**src/rtl/uart_tx_fifo.sv**
```systemverilog
// Transmit byte FIFO feeding uart_fd: buffers host writes and launches them one at a
// time with a tx_start pulse, using tx_busy as the return handshake.
module uart_tx_fifo #(
  parameter int DEPTH        = 16,
  parameter int DATA_W       = 8,
  parameter int BUSY_TIMEOUT = 4
) (
  input  logic                     clk,
  input  logic                     rst_,
  input  logic                     wr_en,
  input  logic [DATA_W-1:0]        wr_data,
  output logic                     full,
  output logic                     empty,
  output logic [$clog2(DEPTH):0]   count,
  output logic                     overflow,
  output logic                     tx_idle,
  input  logic                     tx_busy,
  output logic                     tx_start,
  output logic [DATA_W-1:0]        tx_data
);
  localparam int AW = $clog2(DEPTH);
  localparam int TW = (BUSY_TIMEOUT > 1) ? $clog2(BUSY_TIMEOUT) : 1;
  localparam logic [TW-1:0] T_LAST   = TW'(BUSY_TIMEOUT - 1);
  localparam logic [AW:0]   FULL_CNT = (AW+1)'(DEPTH);

  typedef enum logic [1:0] {IDLE, LAUNCH, WAIT_BUSY, WAIT_DONE} state_t;

  state_t            state;
  logic [DATA_W-1:0] mem [DEPTH];
  logic [AW-1:0]     wr_ptr, rd_ptr;
  logic [TW-1:0]     timer;
  logic              push, pop;
  logic [AW:0]       count_nxt;

  // A write while full is dropped regardless of a same-cycle pop.
  always_comb begin
    push      = wr_en && !full;
    pop       = (state == IDLE) && !empty && !tx_busy;
    count_nxt = count + {{AW{1'b0}}, push} - {{AW{1'b0}}, pop};
  end

  always_ff @(posedge clk) begin
    if (!rst_ && push) mem[wr_ptr] <= wr_data;
  end

  always_ff @(posedge clk) begin
    if (rst_) begin
      wr_ptr   <= '0;
      rd_ptr   <= '0;
      count    <= '0;
      full     <= 1'b0;
      empty    <= 1'b1;
      overflow <= 1'b0;
    end else begin
      if (push) wr_ptr <= wr_ptr + 1'b1;
      if (pop)  rd_ptr <= rd_ptr + 1'b1;
      count    <= count_nxt;
      full     <= (count_nxt == FULL_CNT);
      empty    <= (count_nxt == '0);
      overflow <= wr_en && full;
    end
  end

  // tx_idle is computed from next-state values so it lines up with empty and state.
  always_ff @(posedge clk) begin
    if (rst_) begin
      state    <= IDLE;
      tx_start <= 1'b0;
      tx_data  <= '0;
      tx_idle  <= 1'b1;
      timer    <= '0;
    end else begin
      tx_start <= 1'b0;
      tx_idle  <= 1'b0;
      case (state)
        IDLE: begin
          if (pop) begin
            tx_data  <= mem[rd_ptr];
            tx_start <= 1'b1;
            state    <= LAUNCH;
          end else begin
            tx_idle  <= (count_nxt == '0);
          end
        end
        LAUNCH: begin
          timer <= '0;
          state <= WAIT_BUSY;
        end
        WAIT_BUSY: begin
          // A missing busy response consumes the byte; it is not retried.
          if (tx_busy) begin
            state <= WAIT_DONE;
          end else if (timer == T_LAST) begin
            state   <= IDLE;
            tx_idle <= (count_nxt == '0);
          end else begin
            timer <= timer + 1'b1;
          end
        end
        WAIT_DONE: begin
          if (!tx_busy) begin
            state   <= IDLE;
            tx_idle <= (count_nxt == '0);
          end
        end
        default: state <= IDLE;
      endcase
    end
  end
endmodule

```
**config.mk**
```make
export PLATFORM = asap7
export DESIGN_NAME = uart_tx_fifo
export DESIGN_NICKNAME = d
export VERILOG_FILES = /design/src/rtl/uart_tx_fifo.sv
export SDC_FILE = /design/constraint.sdc
export NUM_CORES = 1
export LEC_CHECK = 0
export BUFFER_PORTS_ARGS = -buffer_cell BUFx2_ASAP7_75t_R
export CAP_MARGIN = 20
export CORE_MARGIN = 0.75
export CORE_UTILIZATION = 56
export CORNER = BC
export CTS_BUF_LIST = BUFx16f_ASAP7_75t_R
export DETAILED_ROUTE_END_ITERATION = 6
export PLACE_DENSITY = 0.78
export SYNTH_ARGS = -nofsm -noshare
export SYNTH_HDL_FRONTEND = slang
export SYNTH_SLANG_ARGS = --single-unit
```
**constraint.sdc**
```tcl
# times in ps, capacitances in fF
create_clock -name clk -period 275 [get_ports clk]
set_input_delay 55 -clock clk [delete_from_list [all_inputs] [get_ports clk]]
set_output_delay 55 -clock clk [all_outputs]
set_load 5 [all_outputs]
```
==> metrics.md, run 1 <==
| Metric | Value |
|---|---|
| Crit-path cells | `AND2x4 -> AND4x1 -> INVx3 -> AOI21x1 -> FAx1 -> BUFx3 -> NOR2x1 -> AO21x1 -> XNOR2x2 -> NOR2x1 -> AND5x2` |
| Sink Count | `158` |
| WP data arrival | `293 ps` |
| Count leader, synth | `DFFHQNx1` |
| Drt initial violations | `approximately 150` |
| All-Layer GR Usage | `0.0977` |
| Leading post-synthesis cells by cell area | `DFFHQNx1 42%, NAND2x1 11%, OA211x2 6.9%` |
| Slew HR | `0.667` |
| Via density | `between 7 and 8` |
| TritonCTS clock tree | `done` |
| Reg-to-Reg Start | `empty$_SDFF_PP1_` |
| Wirelength, routed | `1890 um` |
| Routed via count | `7039` |
| Share of cells above drive strength 1 | `0.300` |
| Setup slack, reg-to-reg | `16 ps` |
| Flops & latches, synth | `approximately 160` |
| Cell Pwr Density | `27500 nW/um^2` |
| FFs w/ async S/R, synth | `0` |
| Width of the chip | `15.6 um` |
| Hold Path Class | `input port to register` |
| Comb power frac | `0.265` |
| Max-slew violation count | `0` |
| Seq pwr share | `0.385` |
| Core Box Area | `193 um^2` |
| Drt first pass iters | `4` |
| Die H | `15.6 um` |
| Clock latency on the worst-skew pair | `between 40 and 50 ps` |
| Number of global-route vias before repair | `6252` |
| Worst-case clock buffer depth | `2` |
| Mapped Area | `111 um^2` |
| Nets | `887` |
| Worst Setup End Kind | `register` |
| R2R cell count | `11` |
| Static Leak | `79.7 nW` |
| Hold Path Depth | `2` |
| Final setup vio count | `0` |
| M4 wire length | `176 um` |
| First-pass GRT wire length | `3050 um` |
| Std cell rows | `51` |
| M2 wire length | `835 um` |
| VDD IR max | `9.35 mV` |
| Critical R2R Capture | `full$_SDFF_PP0_` |
| # IOs | `30` |
| Hpwl dp | `around 1300 um` |
| Cells after synthesis | `~860` |
| Req. time, crit path | `a little over 300 ps` |
| Syn Nets | `877` |
| WS Path Type | `register to register` |
| Dominant cell type by area after synthesis | `DFFHQNx1` |
| M3 WL | `859 um` |
| Cell internal pwr | `0.00236 W` |
| RSZ-0062 raised after global routing | `false` |
| Initial Utilization | `0.572` |
| Most used cell, CP | `NOR2x1` |
| Die Area | `242 um^2` |
| Clock share of power | `0.351` |
| Resize count post-CTS | `0` |
| Reg clk slew, reported paths | `10 ps` |
| Placer Congestion | `roughly 0.54` |
| DR WL/cell | `1.91 um` |
| Post-Place Setup Slack | `-3.08 ps` |
| Status | `completed` |
| Layout Skew | `7.68 ps` |
| Final min period | `259 ps` |
| Setup ws final | `15.8 ps` |
| Post-synth top area share | `0.417` |
| Mean Syn Cell Area | `0.128 um^2` |
| Post-synth cell types | `38` |
| H-tree levels | `4` |
| Remaining DRCs | `0` |
| Layout area overhead | `7.95%` |
| Crit share post-route | `0.942` |
| Fillers | `about 1000` |
| Crit path launch type | `register` |
| Cell chosen for the clock root | `BUFx16f` |
| Seq/Total Area, Yosys | `0.417` |
| Buffers on Ports | `29` |
| Slew of the pin with the lowest slew margin | `107 ps` |
| Dominant synthesized flop cell | `DFFHQNx1` |
| Fin. Hold Viols | `0` |
| Hold Slack | `28.8 ps` |
| HP Start | `rst_` |
| Sw frac | `0.280` |
| CP peak stage delay | `45 ps` |
| Design Power | `0.00328 W` |
| Hold Path Sink | `rd_ptr[1]$_SDFFE_PP0P_` |
| Largest net degree at the start of global routing | `36` |
| Routed Antenna Nets | `0` |
| Cell family with most CP delay | `simple AND/OR/NAND/NOR gates` |
| Hold_buf cts | `0` |
| Fmax | `between 3000 and 4000 MHz` |
| Antenna Cells | `0` |
| GRT Residual Overflow | `0` |
| Post-CTS Setup Bufs | `0` |
| Worst path bufs/invs | `2` |
| Total net switching power | `0.000918 W` |
| CP Max Fanout | `3` |
| CTS Buf Count | `17` |
| Slowest CP cell | `DFFHQNx1` |
| Total of max-cap violations | `0` |
| Syn. warnings | `1` |
| Post-synth top cells | `158 x DFFHQNx1, 136 x NAND2x1, 91 x INVx1` |
==> power groups by stage <==
stage / sequential, W / clock (W) / combinational [W]
finish: 0.00126 / 0.00115 / 0.000867
global route: 0.00127 / 0.00118 / 0.000906
CTS: 0.00126 / 0.00115 / 0.000868
detailed placement: 0.00128 / 0 / 0.000863
global placement: 0.00128 / 0 / 0.000857
floorplan: 0.00127 / 0 / 0.000749
==> worst max path at each step <==
stage	slack (ps)	to	startpoint	depth (start not counted)
final	16	full$_SDFF_PP0_	empty$_SDFF_PP1_	11
after global routing	9	full$_SDFF_PP0_	empty$_SDFF_PP1_	11
after CTS	18	full$_SDFF_PP0_	empty$_SDFF_PP1_	11
after detailed placement	-3	full$_SDFF_PP0_	wr_en	12
after global placement	-0.7	full$_SDFF_PP0_	wr_en	12
after floorplan	2	tx_idle$_SDFF_PP1_	full$_SDFF_PP0_	10
==> final cells by class <==
type                            count  area [um^2]  share of cell area
Sequential cell                   158         46.1               0.386
Inverter                           96         4.33              0.0363
Clock inverter                     10        0.787             0.00660
Multi-Input combinational cell    541         53.2               0.446
Tap cell                          102         2.97              0.0249
Clock buffer                       22         7.06              0.0591
Timing Repair Buffer               60         4.88              0.0409
==> layout by cell type, fill, tap and decap left out, types with 8 or more instances in the layout <==
cell type / n
XNOR2x2: 8
OA21x2: 68
AND4x1: 12
BUFx2: 29
DFFHQNx1: 156
NOR2x1: 83
BUFx3: 30
AO21x1: 65
BUFx16f: 22
OR3x1: 38
NAND2x1: 136
AND3x1: 19
OA211x2: 65
INVx1: 91
==> registers in the layout, indices dropped and copies added (netlist names), 2 cells and up <==
signal / cells
mem: 128
count: 5
tx_data: 8
rd_ptr: 4
wr_ptr: 4
timer: 2
state: 2
==> metal layers <==
layer | vias to the layer above | global-route usage | share of wire
M1 | 2866 | - | -
M2 | 3823 | 0.249 | 0.44
M3 | 323 | 0.182 | 0.45
M4 | 27 | 0.0269 | 0.093
M5 | 0 | 0.0193 | 0.011
M6 | 0 | 0 | 0
M7 | - | 0 | 0
==> cells by family (layout without fill, tap and decap cells) <==
kind of cell    count (synthesis)  count (layout)  synth area share
compound gates                218             218             0.208
flops                         158             158             0.417
xor+xnor                        8               8            0.0116
buf+inv                       165             188             0.102
simple gates                  314             314             0.260
fa+ha+maj                       1               1           0.00185
==> through the flow <==
step	util	instance area (um^2)	cells	setup TNS, ps
floorplan	-	111	864	0
global placement	0.577	112	957	-0.686
detailed placement	0.577	112	957	-3.93
CTS	0.617	119	989	0
global route	0.617	119	989	0
finish	0.617	119	989	0
Note: power is estimated with default switching activity, not from simulation.
==> run 2, diff against run 1 <==
ABC_AREA = 1   (was unset)
==> run 2 against run 1 <==
Compared with the run above:
- sequential power down 8%
- area after synthesis down 0.57%
- highest routed layer unchanged
- first-iteration DRC count up 6.2%
- core utilization up 0.48 points
- global-route usage up 0.43 points
- largest power group unchanged
- synthesized cell count down 0.58%
- worst hold slack worse by 5.4 ps
- combinational power down 18%
==> metrics.md, run 2 <==
| Metric | Value |
|---|---|
| DR WL/cell | `2.00 um (+4.4%)` |
| Req. time, crit path | `310 ps (about the same)` |
| FFs w/ async S/R, synth | `0 (unchanged)` |
| M2 wire length | `802 um (-4.0%)` |
| Status | `completed` |
| Setup slack, reg-to-reg | `20 ps (+4 ps)` |
| Cells after synthesis | `859 (-0.58%)` |
| Leading post-synthesis cells by cell area | `DFFHQNx1 42%, OA21x2 13%, AO21x1 9.9%` |
| Std cell rows | `51 (unchanged)` |
| Total of max-cap violations | `0 (unchanged)` |
| Layout area overhead | `8.99%` |
| Placer Congestion | `0.555 (+3.3%)` |
| Die Area | `241 um^2 (-0.50%)` |
| Most frequent cells in the layout | `157 x DFFHQNx1, 135 x OA21x2, 124 x AO21x1` |
| Fin. Hold Viols | `0 (unchanged)` |
| # placed instances | `953 (-0.42%)` |
| Resize count post-CTS | `0 (unchanged)` |
| Via density | `7.21 (+1.2%)` |
| Drt first pass iters | `4 (unchanged)` |
| Worst Setup End Kind | `register` |
| Core Box Area | `193 um^2 (-0.38%)` |
| Post-synth top cells | `158 x DFFHQNx1, 135 x OA21x2, 124 x AO21x1` |
| M3 WL | `975 um (+14%)` |
| Seq/Total Area, Yosys | `0.419 (+0.00238)` |
| Setup TNS | `0 ps (unchanged)` |
| CP Max Fanout | `6 (+3)` |
| Reg clk slew, reported paths | `10 ps (about the same)` |
| Count leader, synth | `DFFHQNx1` |
| CP endpoint | `full$_SDFF_PP0_` |
| RSZ-0062 raised after global routing | `false` |
| Hold Path Class | `input port to register` |
| Dominant cell type by area after synthesis | `DFFHQNx1` |
| Reg-to-Reg Start | `state[1]$_SDFFE_PP0P_` |
| Slowest CP cell | `DFFHQNx1` |
| Final min period | `255 ps (-4.35 ps)` |
| Flops & latches, synth | `158 (unchanged)` |
| Sink Count | `158 (unchanged)` |
| Nets | `883 (-0.45%)` |
| Cell family with most CP delay | `simple AND/OR/NAND/NOR gates` |
| CTS Buf Count | `17 (unchanged)` |
| WS Path Type | `register to register` |
| Mapped Area | `110 um^2 (-0.57%)` |
| Share of cells above drive strength 1 | `0.302 (+0.00249)` |
| Remaining DRCs | `0 (unchanged)` |
| GRT Residual Overflow | `0 (unchanged)` |
| WP data arrival | `290 ps (-4 ps)` |
| Fmax | `3920 MHz (+1.7%)` |
| H-tree levels | `4 (unchanged)` |
| Antenna Cells | `0 (unchanged)` |
| Mean Syn Cell Area | `0.128 um^2 (about the same)` |
| Largest register by flop count | `mem` |
| Hold_buf cts | `0 (unchanged)` |
| Crit share post-route | `0.927 (-0.0158)` |
| First-pass GRT wire length | `3160 um (+3.5%)` |
| Post-synth cell types | `27 (-29%)` |
| Buffers on Ports | `29 (unchanged)` |
| Slew HR | `0.309 (-0.358)` |
| Hpwl dp | `1280 um (+2.4%)` |
| Slew of the pin with the lowest slew margin | `221 ps (+115 ps)` |
| Dominant synthesized flop cell | `DFFHQNx1` |
| CP peak stage delay | `54 ps (+9 ps)` |
| Post-Place Setup Slack | `4.30 ps (+7.38 ps)` |
| Die H | `15.5 um (-0.25%)` |
| Largest net degree at the start of global routing | `77 (+110%)` |
| Width of the chip | `15.5 um (-0.25%)` |
| Max-slew violation count | `0 (unchanged)` |
| Layout Skew | `4.23 ps (-3.45 ps)` |
| Max reg flops | `128 (unchanged)` |
| Fin cells | `985 (-0.40%)` |
| Crit path launch | `state[1]$_SDFFE_PP0P_` |
| VDD IR max | `9.08 mV (-3.0%)` |
| Setup ws final | `20.2 ps (+4.35 ps)` |
| Fillers | `993 (-1.0%)` |
| Syn Nets | `872 (-0.57%)` |
| M4 wire length | `155 um (-12%)` |
| TritonCTS clock tree | `done` |
| Cell chosen for the clock root | `BUFx16f` |
| Routed via count | `7098 (+0.84%)` |
| Worst path bufs/invs | `3 (+1)` |
| All-Layer GR Usage | `0.102 (+0.00432)` |
| Wirelength, routed | `1970 um (+4.0%)` |
| Cell Pwr Density | `25000 nW/um^2 (-8.9%)` |
| Initial Utilization | `0.571 (-0.00105)` |
| Biggest regs | `mem (128), tx_data (8), count (5)` |
| Critical R2R Capture | `full$_SDFF_PP0_` |
| Most used cell, CP | `INVx1` |
| Final setup vio count | `0 (unchanged)` |
| Routed Antenna Nets | `0 (unchanged)` |
| Worst-case clock buffer depth | `2 (unchanged)` |
| Critical path depth in cells | `13 (+2)` |
| R2R cell count | `13 (+2)` |
| # IOs | `30 (unchanged)` |
| Static Leak | `82.0 nW (+2.8%)` |
| Post-CTS Setup Bufs | `0 (unchanged)` |
| Crit path launch type | `register` |
| Post-synth top area share | `0.419 (+0.00238)` |
| Most common cell after layout, fill and taps aside | `DFFHQNx1` |
| Clock latency on the worst-skew pair | `46 ps (-3 ps)` |
| Number of global-route vias before repair | `6398 (+2.3%)` |
| Crit-path cells | `NAND2x2 -> NOR2x2 -> NAND2x2 -> INVx1 -> OAI21x1 -> INVx1 -> FAx1 -> INVx1 -> AND4x1 -> NOR2x1 -> XOR2x2 -> NOR2x1 -> AND3x1` |
| Syn. warnings | `1 (unchanged)` |
| Drt initial violations | `154 (+6.2%)` |
[run 2: how the worst min path moves through the flow]
stage	start	to	cells past startpoint
after floorplan	mem[15][7]$_DFFE_PP_	mem[15][7]$_DFFE_PP_	2
after global placement	mem[15][7]$_DFFE_PP_	mem[15][7]$_DFFE_PP_	2
after detailed placement	mem[7][0]$_DFFE_PP_	mem[7][0]$_DFFE_PP_	2
after CTS	wr_en	overflow$_SDFF_PP0_	2
after global routing	wr_en	overflow$_SDFF_PP0_	2
final	wr_en	overflow$_SDFF_PP0_	2
[run 2: through the flow]
step | area [um^2] | utilization | total power, W | hold WS (ps)
global route | 120 | 0.622 | 0.00306 | 21.1
global placement | 112 | 0.582 | 0.00189 | 44.1
floorplan | 110 | - | 0.00180 | 43.1
finish | 120 | 0.622 | 0.00299 | 23.5
CTS | 120 | 0.622 | 0.00300 | 21.5
detailed placement | 112 | 0.582 | 0.00189 | 44.2
[run 2: layout make-up]
type	count	area, um^2	share of cell area
Multi-Input combinational cell	565	55.9	0.466
Sequential cell	158	46.1	0.385
Clock buffer	21	6.74	0.0562
Inverter	84	3.70	0.0309
Timing Repair Buffer	44	3.54	0.0296
Tap cell	102	2.97	0.0248
Clock inverter	11	0.904	0.00754
[run 2: kinds of logic (layout without fill, tap and decap cells)]
| logic type | count (synthesis) | count (layout) | share of synthesized area |
|---|---|---|---|
| XOR/XNOR | 4 | 4 | 0.00584 |
| buffers and inverters | 136 | 160 | 0.0727 |
| AO/OA/AOI/OAI | 313 | 313 | 0.283 |
| AND/OR/NAND/NOR | 247 | 247 | 0.218 |
| flip-flops | 158 | 158 | 0.419 |
| adder cells (fa/ha/maj) | 1 | 1 | 0.00186 |
[run 2: per-layer routing]
| layer | GRT usage | up-vias | share of wire |
|---|---|---|---|
| M6 | 0 | 0 | 0 |
| M3 | 0.205 | 356 | 0.50 |
| M4 | 0.0249 | 36 | 0.079 |
| M2 | 0.241 | 3873 | 0.41 |
| M7 | 0 | - | 0 |
| M1 | - | 2833 | - |
| M5 | 0.0243 | 0 | 0.016 |
[run 2: power breakdown]
group | internal (W) | total (W) | switching (W)
Sequential | 0.00107 | 0.00116 | 0.0000885
Combinational | 0.000340 | 0.000714 | 0.000374
Clock | 0.000715 | 0.00112 | 0.000408
Total | 0.00212 | 0.00299 | 0.000870
==> run 3, diff against run 2 <==
RECOVER_POWER = 100   (was unset)
SKIP_LAST_GASP = 1   (was unset)
==> run 3 against run 2 <==
Compared with the run above:
- sequential cell count stayed put
- power is 0.30% lower
- clock skew is 0.69 ps higher
- non-clock buffer count stayed put
- fmax is 0.68% lower
- register-to-register slack worse by 2 ps
- worst hold slack worse by 1.1 ps
- clock power hardly changed
- die area stayed put
- clock-buffer cell count stayed put
- cell area is 1.4% lower
- critical path depth stayed put
- critical endpoint unchanged
==> metrics.md, run 3 (same netlist as run 2, synthesis figures left out) <==
| Metric | Value |
|---|---|
| DR WL/cell | `2.00 um (unchanged)` |
| Resize count post-CTS | `0 (unchanged)` |
| Remaining DRCs | `0 (unchanged)` |
| Antenna Cells | `0 (unchanged)` |
| M2 wire length | `808 um (+0.75%)` |
| Nets | `883 (unchanged)` |
| Wirelength, routed | `1970 um (unchanged)` |
| Fmax | `3900 MHz (-0.68%)` |
| Core Box Area | `193 um^2 (unchanged)` |
| Slew HR | `0.313 (+0.00456)` |
| Layout area overhead | `7.48%` |
| All-Layer GR Usage | `0.102 (unchanged)` |
| Clock latency on the worst-skew pair | `47 ps (about the same)` |
| Hold_buf cts | `0 (unchanged)` |
| Drt initial violations | `148 (-3.9%)` |
| Routed via count | `7137 (+0.55%)` |
| Status | `completed` |
| Hold Path Sink | `overflow$_SDFF_PP0_` |
| Cell Pwr Density | `25300 nW/um^2 (+1.1%)` |
| Routed Antenna Nets | `0 (unchanged)` |
| Most common cell after layout, fill and taps aside | `DFFHQNx1` |
| Hpwl dp | `1280 um (unchanged)` |
| Crit path launch type | `register` |
| Share of cells above drive strength 1 | `0.275 (-0.0272)` |
| GRT Residual Overflow | `0 (unchanged)` |
| CTS Buf Count | `17 (unchanged)` |
| Layout Skew | `4.92 ps (+0.686 ps)` |
| Die Area | `241 um^2 (unchanged)` |
| WS Path Type | `register to register` |
| Worst-case clock buffer depth | `2 (unchanged)` |
| Max-slew violation count | `0 (unchanged)` |
| M4 wire length | `155 um (unchanged)` |
| Worst Setup End Kind | `register` |
| Die H | `15.5 um (unchanged)` |
| Cell chosen for the clock root | `BUFx16f` |
| Drt first pass iters | `2 (-2)` |
| Via density | `7.25 (+0.55%)` |
| Largest register by flop count | `mem` |
| Fin. Hold Viols | `0 (unchanged)` |
| Total of max-cap violations | `0 (unchanged)` |
| First-pass GRT wire length | `3160 um (unchanged)` |
| VDD IR max | `9.08 mV (about the same)` |
| Post-CTS Setup Bufs | `0 (unchanged)` |
| Buffers on Ports | `29 (unchanged)` |
| H-tree levels | `4 (unchanged)` |
| Static Leak | `80.1 nW (-2.3%)` |
| Max reg flops | `128 (unchanged)` |
| Biggest regs | `mem (128), tx_data (8), count (5)` |
| Reg clk slew, reported paths | `10 ps (about the same)` |
| Most frequent cells in the layout | `157 x DFFHQNx1, 135 x OA21x2, 131 x NAND2x1` |
| HP Start | `wr_en` |
| Largest net degree at the start of global routing | `77 (unchanged)` |
| R2R cell count | `13 (unchanged)` |
| Placer Congestion | `0.555 (unchanged)` |
| TritonCTS clock tree | `done` |
| Setup slack, reg-to-reg | `18 ps (-2 ps)` |
| Initial Utilization | `0.571 (unchanged)` |
| M3 WL | `969 um (-0.62%)` |
| Reg-to-Reg Start | `state[1]$_SDFFE_PP0P_` |
| Util after Layout | `0.614 (-0.00863)` |
| Critical R2R Capture | `full$_SDFF_PP0_` |
| Setup TNS | `0 ps (unchanged)` |
| Req. time, crit path | `309 ps (about the same)` |
| CP Max Fanout | `6 (unchanged)` |
| Std cell rows | `51 (unchanged)` |
| Hold Path Class | `input port to register` |
| # IOs | `30 (unchanged)` |
| WP data arrival | `291 ps (about the same)` |
| Width of the chip | `15.5 um (unchanged)` |
| Number of global-route vias before repair | `6398 (unchanged)` |
| Final min period | `257 ps (+1.75 ps)` |
| RSZ-0062 raised after global routing | `false` |
| Slew of the pin with the lowest slew margin | `220 ps (-1.46 ps)` |
| Crit share post-route | `0.933 (+0.00635)` |
| Sink Count | `158 (unchanged)` |
| Final setup vio count | `0 (unchanged)` |
| Hold Path Depth | `2 (unchanged)` |
## run 3: layout make-up
type | instances | area (um^2)
clock buffers | 21 | 6.74
clock inverters | 11 | 0.904
fillers | 1008 | 74.4
inverters | 84 | 3.67
multi-input cells | 565 | 54.4
flip-flops and latches | 158 | 46.1
well taps | 102 | 2.97
repair buffers | 44 | 3.43
## run 3: power by group
group	internal, W	switching (W)
Combinational	0.000336	0.000370
Sequential	0.00107	0.0000872
Clock	0.000715	0.000408
## run 3: layer usage
| layer | global-route usage | up-vias | part of all wire |
|---|---|---|---|
| M7 | 0 | - | 0 |
| M4 | 0.0249 | 33 | 0.079 |
| M6 | 0 | 0 | 0 |
| M2 | 0.241 | 3904 | 0.41 |
| M5 | 0.0243 | 0 | 0.017 |
| M1 | - | 2833 | - |
| M3 | 0.205 | 367 | 0.49 |
## run 3: critical path, stage by stage, from the launching register on
cell and delay [ps]:
DFFHQNx1 54, NAND2x2 24, NOR2x2 15, NAND2x2 10, INVx1 8, OAI21x1 11, INVx1 10, FAx1 20
INVx1 14, AND4x1 18, NOR2x1 8, XOR2x2 22, NOR2x1 10, AND3x1 20
## run 3: how the worst max path moves through the flow
stage / cells after the start / endpoint / from
6_report: 13 / full$_SDFF_PP0_ / state[1]$_SDFFE_PP0P_
5_1_grt: 13 / full$_SDFF_PP0_ / state[1]$_SDFFE_PP0P_
4_1_cts: 13 / full$_SDFF_PP0_ / state[1]$_SDFFE_PP0P_
3_5_place_dp: 15 / full$_SDFF_PP0_ / tx_busy
3_3_place_gp: 15 / full$_SDFF_PP0_ / tx_busy
2_1_floorplan: 14 / full$_SDFF_PP0_ / tx_busy
## run 3: stage by stage
| stage | setup slack, ps | hold slack, ps | cells | total power, W | instance area [um^2] |
|---|---|---|---|---|---|
| 2_1_floorplan | 15.9 | 43.1 | 859 | 0.00180 | 110 |
| 3_3_place_gp | 6.83 | 44.1 | 953 | 0.00189 | 112 |
| 3_5_place_dp | 4.30 | 44.2 | 953 | 0.00189 | 112 |
| 4_1_cts | 20.7 | 21.5 | 985 | 0.00300 | 120 |
| 5_1_grt | 7.35 | 19.5 | 985 | 0.00305 | 118 |
| 6_report | 18.4 | 22.4 | 985 | 0.00299 | 118 |
